===== config.mk =====
export PLATFORM = ihp-sg13g2
export DESIGN_NAME = mux2_4
export DESIGN_NICKNAME = d
export VERILOG_FILES = /design/src/rtl/mux2_4.sv
export SDC_FILE = /design/constraint.sdc
export NUM_CORES = 1
export LEC_CHECK = 0
export BUFFER_PORTS_ARGS = -buffer_cell sg13g2_buf_1
export CORE_AREA = 18 18 81 84
export CTS_CLUSTER_SIZE = 5
export DETAILED_ROUTE_END_ITERATION = 8
export DIE_AREA = 0 0 99 102
export HOLD_SLACK_MARGIN = 0.15
export PLACE_DENSITY = 0.59
export SETUP_SLACK_MARGIN = 0.3
export SLEW_MARGIN = 25
export SYNTH_ARGS = -nofsm -noshare
export SYNTH_HDL_FRONTEND = slang
export SYNTH_SLANG_ARGS = --single-unit
export TNS_END_PERCENT = 1

===== constraint.sdc =====
create_clock -name clk -period 0.8 [get_ports clk]
set_input_delay 0.04 -clock clk [delete_from_list [all_inputs] [get_ports clk]]
set_output_delay 0.04 -clock clk [all_outputs]
set_load 0.05 [all_outputs]

===== src/rtl/mux2_4.sv =====
// WIDTH-bit 2:1 mux with a combinational result, an enabled registered copy and a
// saturating select-change counter. Define MUX2_4_PARITY_EN to add even-parity outputs par/par_q.
module mux2_4 #(
  parameter int WIDTH = 4,
  parameter int CNT_W = 8
) (
  input  logic             clk,
  input  logic             rst_n,
  output logic [WIDTH-1:0] out,
  input  logic [WIDTH-1:0] a,
  input  logic [WIDTH-1:0] b,
  input  logic             s,
  input  logic             en,
  output logic [WIDTH-1:0] out_q,
  output logic [CNT_W-1:0] sel_changes,
  input  logic             clr
`ifdef MUX2_4_PARITY_EN
  ,
  output logic             par,
  output logic             par_q
`endif
);

  localparam logic [CNT_W-1:0] CNT_MAX = {CNT_W{1'b1}};

  logic [WIDTH-1:0] out_q_d;
  logic [CNT_W-1:0] sel_changes_q;
  logic [CNT_W-1:0] sel_changes_d;
  logic             s_prev_q;
  logic             s_prev_d;

  // Conditional operator keeps bits where a and b agree when s is unknown.
  assign out         = s ? b : a;
  assign sel_changes = sel_changes_q;

  // Next-state for the registered result and the select tracker.
  always_comb begin
    out_q_d       = out_q;
    sel_changes_d = sel_changes_q;
    s_prev_d      = s;
    if (en) begin
      out_q_d = out;
    end else begin
      out_q_d = out_q;
    end
    if (clr) begin
      sel_changes_d = {CNT_W{1'b0}};
    end else if ((s != s_prev_q) && (sel_changes_q != CNT_MAX)) begin
      sel_changes_d = sel_changes_q + {{(CNT_W-1){1'b0}}, 1'b1};
    end else begin
      sel_changes_d = sel_changes_q;
    end
  end

  // State registers.
  always_ff @(posedge clk or negedge rst_n) begin
    if (!rst_n) begin
      out_q         <= {WIDTH{1'b0}};
      sel_changes_q <= {CNT_W{1'b0}};
      s_prev_q      <= 1'b0;
    end else begin
      out_q         <= out_q_d;
      sel_changes_q <= sel_changes_d;
      s_prev_q      <= s_prev_d;
    end
  end

`ifdef MUX2_4_PARITY_EN
  function automatic logic even_parity(input logic [WIDTH-1:0] v);
    return ^v;
  endfunction

  logic par_q_d;

  assign par = even_parity(out);

  // Parity register follows out_q under the same enable.
  always_comb begin
    if (en) begin
      par_q_d = par;
    end else begin
      par_q_d = par_q;
    end
  end

  // Parity flop.
  always_ff @(posedge clk or negedge rst_n) begin
    if (!rst_n) begin
      par_q <= 1'b0;
    end else begin
      par_q <= par_q_d;
    end
  end
`endif

endmodule


; ---- After elaboration in Yosys (flattened, before gate mapping)
; Index checks and enable logic that the tools add are counted.
[word_totals]
reg_bits = 13
in_bits = 13
word_cells = 11
out_inout_bits = 16
[classes]
mux = 3
n_reduce_logical = 2
n_addsub = 1
n_eq_ne = 2
[ops]
columns = operator, count
row1 = 2-to-1 mux 8 bit, 2
row2 = adder 8 x 1 -> 8 bit (second input constant), 1
row3 = != test 8 bit (second input constant), 1
row4 = 2-to-1 mux 4 bit, 1
row5 = nonzero test 2 bit, 1
row6 = logical AND 1 bit, 1
row7 = != test 1 bit, 1

; ---- Logic depth before layout (Yosys ltp)
; Gate-level depths: netlist of run 1.
[logic_depth]
ltp_word = 4
depth_mapped = 5
ltp_nobuf = 4

; ---- Worst setup path before layout of run 1
; OpenSTA, ideal clock, no wires.
[synth_timing]
path_type = reg2reg
start = register sel_changes_q[0] (netlist: sel_changes[0])
end = register sel_changes_q[4] (netlist: sel_changes[4])
setup_ns = 0.138
path_stages_with_launch = 5
period_less_slack_ns = 0.947
t_required_ns = 0.662
arrival_ns = 0.809
path_slack_ns = -0.147
n_path_buf = 0
cell_sequence = dfrbpq_1 nand3_1 nor2_2 nand2_1 a221oi_1
[synth_between]
elab_chain_cells = 3
word_cells_on_any_way = 6
cone_classes = add/sub (1) / eq/ne (1) / mux (2) / reduce/logical (2)
[synth_lines]
columns = item, line
row1 = from (decl), 27  ; logic [CNT_W-1:0] sel_changes_q;
row2 = from (signal assigned), 59  ; sel_changes_q <= {CNT_W{1'b0}};
row3 = from (signal assigned), 63  ; sel_changes_q <= sel_changes_d;
row4 = adder 8 x 1 -> 8 bit or != test 8 bit (tied branches), "49, 48"
row5 = 2-to-1 mux 8 bit or logical AND 1 bit (tied branches), 48  ; end else if ((s != s_prev_q) && (sel_changes_q != CNT_MAX)) begin
row6 = 2-to-1 mux 8 bit or nonzero test 2 bit (tied branches), -
; Several ways; a longest one is shown, not always the timed one. The select of a mux whose other input is x is not followed.
; A chain may end at the register's enable or synchronous reset.

; ---- Final worst setup path of run 1
[layout_timing]
start = register s_prev_q
end = register sel_changes_q[6] (netlist: sel_changes[6])
[layout_between]
elab_chain_cells = 3
[layout_lines]
columns = item, line
row1 = from (decl), 29  ; logic s_prev_q;
row2 = from (signal assigned), 64  ; s_prev_q <= s_prev_d;
row3 = != test 1 bit, 48
row4 = logical AND 1 bit, 48
row5 = nonzero test 2 bit (no source line), -
; Every way passes these cells.

==> results of run 1 <==
[flip-flops by register name, summed over array words and instances (netlist names)]
name / count
s_prev_q: 1
out_q: 4
sel_changes: 8
[kinds of logic (layout without fill, tap and decap cells)]
kind of cell    after synthesis  in the layout  synth area share, %
buf+inv                       3             45                3.025
compound gates               10             10                8.439
mux                           8              8                13.38
xor+xnor                      2              2                2.548
simple gates                 21             21                16.72
flops                        13             13                55.89
[layout by cell type (no fill, tap or decap), types with 2 or more instances in the layout]
cell | netlist | routed
buf_1 | 0 | 23
dfrbpq_2 | 0 | 11
buf_4 | 0 | 7
buf_8 | 1 | 7
a21oi_1 | 6 | 6
buf_2 | 0 | 5
mux2_2 | 4 | 4
nand3_1 | 4 | 4
mux2_1 | 4 | 4
inv_1 | 2 | 3
o21ai_1 | 3 | 3
nor2b_1 | 3 | 3
nor2_1 | 4 | 3
nand2_1 | 2 | 2
nor2_2 | 1 | 2
nor3_1 | 3 | 2
and2_1 | 2 | 2
dfrbpq_1 | 13 | 2
[worst register-to-register path, delay by kind of cell (launching register included)]
family                 cells  stage delay [ps]
XOR/XNOR                   1              110
buffers and inverters      1               90
AND/OR/NAND/NOR            2              200
AO/OA/AOI/OAI              1               80
flip-flops                 1              210
[cell type report]
| cell class | instances | area (sq um) |
|---|---|---|
| multi-input cells | 41 | 479.0 |
| flip-flops and latches | 13 | 656.8 |
| fillers | 260 | 2379 |
| clock buffers | 3 | 27.22 |
| repair buffers | 39 | 451.8 |
| inverters | 2 | 10.89 |
| clock inverters | 1 | 5.443 |
[metal layers]
layer | wire length, um | vias to the layer above | global-route usage, %
Metal2 | 1113 | 214 | 6.817
Metal3 | 1186 | 6 | 6.355
Metal4 | 23 | 0 | 0
Metal1 | - | 296 | -
Metal5 | 0 | - | 0
[report_power, final]
group          internal, mW  switching (mW)
combinational         0.117           0.142
sequential            0.917          0.0167
clock                0.0793           0.131
total                  1.11           0.291
[Yosys cell counts (all sizes together)]
master and count:
nor2 5, dfrbpq 13, inv 2, nor2b 4, mux2 8, a21oi 6
nand3 4, a221oi 1, nor3 3, o21ai 3, and4 1, buf 1
xor2 1, nand2 2, and2 2, xnor2 1
[per-stage QoR]
stage | TNS (ps) | hold slack (ps) | setup WS, ps | instance area, sq um | total power [mW]
2_1_floorplan | -135.4 | 72.23 | -36.38 | 1154 | 1.085
3_3_place_gp | 0 | 256.6 | 8.900 | 1401 | 1.150
3_5_place_dp | -7.140 | 251.8 | -7.140 | 1401 | 1.153
4_1_cts | -7.728 | 54.15 | -4.033 | 1517 | 1.369
5_1_grt | -395.4 | 67.40 | -88.23 | 1631 | 1.450
6_report | 0 | 57.92 | 8.702 | 1631 | 1.404
[worst paths after layout]
kind | startpoint | to | slack [ps]
setup / recovery | s_prev_q | sel_changes[6] | 9
hold / removal | clr | sel_changes[7] | 60
setup reg to reg | s_prev_q | sel_changes[6] | 9
hold reg to reg | sel_changes[7] | sel_changes[7] | 320
max in group asynchronous | rst_n | out_q[3] | 500
min in group asynchronous | rst_n | sel_changes[7] | 170
[timing repair]
action,CTS,global route
endpoints found under the hold margin,10,9
setup buffers,2,2
setup endpoints to repair,28,28
gates resized for setup,18,21
pin swaps,6,7
==> impl_metrics.env, run 1 <==
export IMPL_die_h_um=102
export IMPL_grt_overflow=0
export IMPL_rsz0062_at_grt="true"
export IMPL_yosys_warnings=1
export IMPL_via_per_inst=5.212
export IMPL_slowest_delay_ps=210
export IMPL_cp_num_cells=5
export IMPL_layout_min_cycle_time_ps=791.3
export IMPL_drv_slew=0
export IMPL_track_usage_pct=3.296
export IMPL_dieArea_sq_um=10100
export IMPL_hold_class="input port to register"
export IMPL_worst_slew_pin_slew_ps=221.3
export IMPL_clock_path_buffers=2
export IMPL_grt_max_degree=9
export IMPL_rows=17
export IMPL_crit_path_end_kind="register"
export IMPL_maxSlewHeadroom_pct=91.18
export IMPL_drt_iter0_drc=19
export IMPL_ys_types=19
export IMPL_syn_area_sq_um=1139
export IMPL_path_clk_slew_ps=80
export IMPL_syn_inst=57
export IMPL_synth_seq_cells=13
export IMPL_routedWlPerCell_um=23.46
export IMPL_fmax_mhz=1264
export IMPL_routabilityCongestion=0.5640
export IMPL_insertion_delay_ps=170
export IMPL_leakagePower_nw=158.4
export IMPL_ios=29
export IMPL_cp_buffers_inverters=1
export IMPL_path_max_fanout=3
export IMPL_reg2reg_depth=5
export IMPL_crit_required_ps=860
export IMPL_wl_um=2323
export IMPL_fin_crit_sh_pct=98.91
export IMPL_antenna_found_initial=0
export IMPL_die_w_um=99
export IMPL_start_util_pct=28.42
export IMPL_cts_sinks=13
export IMPL_core_sq_um=4010
export IMPL_worstPathArrival_ps=860
export IMPL_dr_pass1_iters=4
export IMPL_grt_pass1_wl_um=3564
export IMPL_drive_above_1_share_pct=38.38
export IMPL_num_vias=516
export IMPL_drv_cap=0
export IMPL_cts_tree="built"
export IMPL_critical_path_cell_chain="xnor2_1 > buf_1 > nor3_2 > a21oi_1 > nor2b_1"
export IMPL_synth_top_cell_area_share_pct=55.89
export IMPL_drc_errors=0
export IMPL_status="completed"
export IMPL_nets=113
export IMPL_critPathTopFamily="flip-flops"
export IMPL_final_util_pct=40.68
export IMPL_ys_seq_area_share_pct=55.89
export IMPL_critPathSlowestCell="dfrbpq_2"
export IMPL_avgSynthCellArea_sq_um=19.99
export IMPL_drv_fanout=0
export IMPL_layout_cells_non_filler=99
export IMPL_finalSetupViolCount=0
export IMPL_worst_setup_path_type="register to register"
export IMPL_synth_nets=70
export IMPL_peakVddDrop_uv=8871
export IMPL_hpwl_um=1940
export IMPL_antennaDiodeCount=0
export IMPL_synth_area_top_cells="dfrbpq_1, mux2_2, mux2_1"
export IMPL_cellPowerDensity_nw_per_um2=860.5
export IMPL_hold_depth=2
export IMPL_syn2layout_area_growth_pct=43.15
export IMPL_clock_skew_ps=5.912
export IMPL_port_buffer_count=28
export IMPL_synth_largest_area_cell="dfrbpq_1"
export IMPL_ant_nets=0
export IMPL_cts_buffers=3
export IMPL_timing_hold_violations_final=0
export IMPL_grt_pass1_vias=563
export IMPL_tap_cell_count=0
export IMPL_htreeDepth=1
export IMPL_crit_path_start_kind="register"
export IMPL_cts_root_buf="buf_2"
export IMPL_dp_cells=91
(Power assumes the default switching activity.)
==> run 2, diff against run 1 <==
--- a/config.mk
+++ b/config.mk
@@ -6,15 +6,16 @@
 export NUM_CORES = 1
 export LEC_CHECK = 0
 export BUFFER_PORTS_ARGS = -buffer_cell sg13g2_buf_1
+export CAP_MARGIN = 20
 export CORE_AREA = 18 18 81 84
 export CTS_CLUSTER_SIZE = 5
 export DETAILED_ROUTE_END_ITERATION = 8
 export DIE_AREA = 0 0 99 102
 export HOLD_SLACK_MARGIN = 0.15
-export PLACE_DENSITY = 0.59
+export PLACE_DENSITY = 0.65
 export SETUP_SLACK_MARGIN = 0.3
 export SLEW_MARGIN = 25
 export SYNTH_ARGS = -nofsm -noshare
 export SYNTH_HDL_FRONTEND = slang
 export SYNTH_SLANG_ARGS = --single-unit
-export TNS_END_PERCENT = 1
+export TNS_END_PERCENT = 100
==> impl_metrics.env, run 2 (synthesis results as in run 1) <==
export IMPL_timing_hold_violations_final=0
export IMPL_leakagePower_nw=146.7
export IMPL_setup_ws_ps=-48.21
export IMPL_die_w_um=99
export IMPL_violations="setup timing"
export IMPL_clock_skew_ps=2.712
export IMPL_fin_crit_sh_pct=106.0
export IMPL_worst_slew_pin_slew_ps=191.9
export IMPL_status="complete, but fails checks"
export IMPL_cts_root_buf="buf_2"
export IMPL_cts_buffers=3
export IMPL_insertion_delay_ps=170
export IMPL_final_util_pct=52.40
export IMPL_holdBufCountCts=1
export IMPL_wl_metal3_um=1318
export IMPL_wl_metal4_um=10
export IMPL_num_vias=585
export IMPL_crit_path_end_kind="register"
export IMPL_routedWlPerCell_um=24.47
export IMPL_drv_fanout=0
export IMPL_tns_ps=-102.7
export IMPL_routabilityCongestion=0.5461
export IMPL_track_usage_pct=3.796
export IMPL_crit_required_ps=860
export IMPL_stdcell_area_sq_um=2101
export IMPL_rsz0062_at_grt="true"
export IMPL_grt_pass1_vias=630
export IMPL_gr_usage_metal2_pct=8.510
export IMPL_drv_cap=0
export IMPL_crit_path_start_kind="register"
export IMPL_start_util_pct=28.42
export IMPL_clock_path_buffers=2
export IMPL_nets=125
export IMPL_worst_setup_path_type="register to register"
export IMPL_grt_overflow=0
export IMPL_maxSlewHeadroom_pct=92.35
export IMPL_largest_register_ff_count=8
export IMPL_dp_cells=91
export IMPL_cellPowerDensity_nw_per_um2=712.8
export IMPL_grt_use_metal4_pct=0
export IMPL_drc_errors=0
export IMPL_ant_nets=0
export IMPL_layout_cells_non_filler=111
export IMPL_drv_slew=0
export IMPL_grt_pass1_wl_um=4096
export IMPL_drive_above_1_share_pct=48.65
export IMPL_r2r_setup_slack_ps=-50
export IMPL_place_area_sq_um=1401
export IMPL_whs_ps=86.25
export IMPL_die_h_um=102
export IMPL_final_cell_mix="buf_1, buf_8, dfrbpq_2, buf_2"
export IMPL_wl_metal2_um=1387
export IMPL_tap_cell_count=0
export IMPL_core_sq_um=4010
export IMPL_path_max_fanout=3
export IMPL_grt_max_degree=9
export IMPL_htreeDepth=1
export IMPL_cts_sinks=13
export IMPL_cts_tree="built"
export IMPL_worstPathArrival_ps=910
export IMPL_path_clk_slew_ps=70
export IMPL_layout_min_cycle_time_ps=848.2
export IMPL_drt_iter0_drc=18
export IMPL_place_ws_ps=-2.672
export IMPL_antennaDiodeCount=0
export IMPL_finalSetupViolCount=4
export IMPL_port_buffer_count=28
export IMPL_hpwl_um=2009
export IMPL_ios=29
export IMPL_via_per_inst=5.270
export IMPL_fmax_mhz=1179
export IMPL_power_mw=1.498
export IMPL_peakVddDrop_uv=5699
export IMPL_dieArea_sq_um=10100
export IMPL_metal3_usage_pct=6.800
export IMPL_layout_commonest_cell="buf_1"
export IMPL_hold_class="input port to register"
export IMPL_syn2layout_area_growth_pct=84.40
export IMPL_antenna_found_initial=0
export IMPL_globalRoute_busiestLayer="Metal2"
export IMPL_wl_um=2716
export IMPL_dr_pass1_iters=4
export IMPL_rows=17
run 2: cell types whose count changed in the layout (fill, tap and decap cells not counted), sizes merged:
cell	previous run	this run
buf	42	53
dlygate4sd3	0	1
run 2: layout make-up:
cell class | count | area (sq um)
Fill cell | 212 | 1909
Timing Repair Buffer | 51 | 910.8
Sequential cell | 13 | 658.6
Multi-Input combinational cell | 41 | 488.1
Clock buffer | 3 | 27.22
Inverter | 2 | 10.89
Clock inverter | 1 | 5.443
run 2: critical path, stage by stage (launching register included):
cell	delay, ps
dfrbpq_2	210
nand3_1	110
buf_1	100
nor3_2	130
buf_1	110
nor2_1	30
nor2b_1	40
run 2: worst paths after layout:
check,to,start,depth (start not counted)
worst max register to register,sel_changes[6],sel_changes[1],6
worst max-delay path,sel_changes[6],sel_changes[1],6
worst min register to register,sel_changes[7],sel_changes[7],2
worst min-delay path,sel_changes[7],clr,2
max in group asynchronous,out_q[2],rst_n,2
min in group asynchronous,sel_changes[7],rst_n,1
run 2: report_power, final:
part,internal (mW),switching [mW]
logic,0.197,0.158
clock network,0.0791,0.125
registers,0.920,0.0190
total,1.20,0.302
run 2: timing repair:
item	4_1_cts	5_1_grt
pin swaps	13	7
gates resized for setup	70	13
hold endpoints to repair	10	8
setup endpoints to repair	28	24
setup buffers	7	8
run 2: layer usage:
metal / vias up / share of wire, %
Metal1: 319 / -
Metal2: 264 / 51
Metal3: 2 / 49
Metal4: 0 / 0.37
Metal5: - / 0
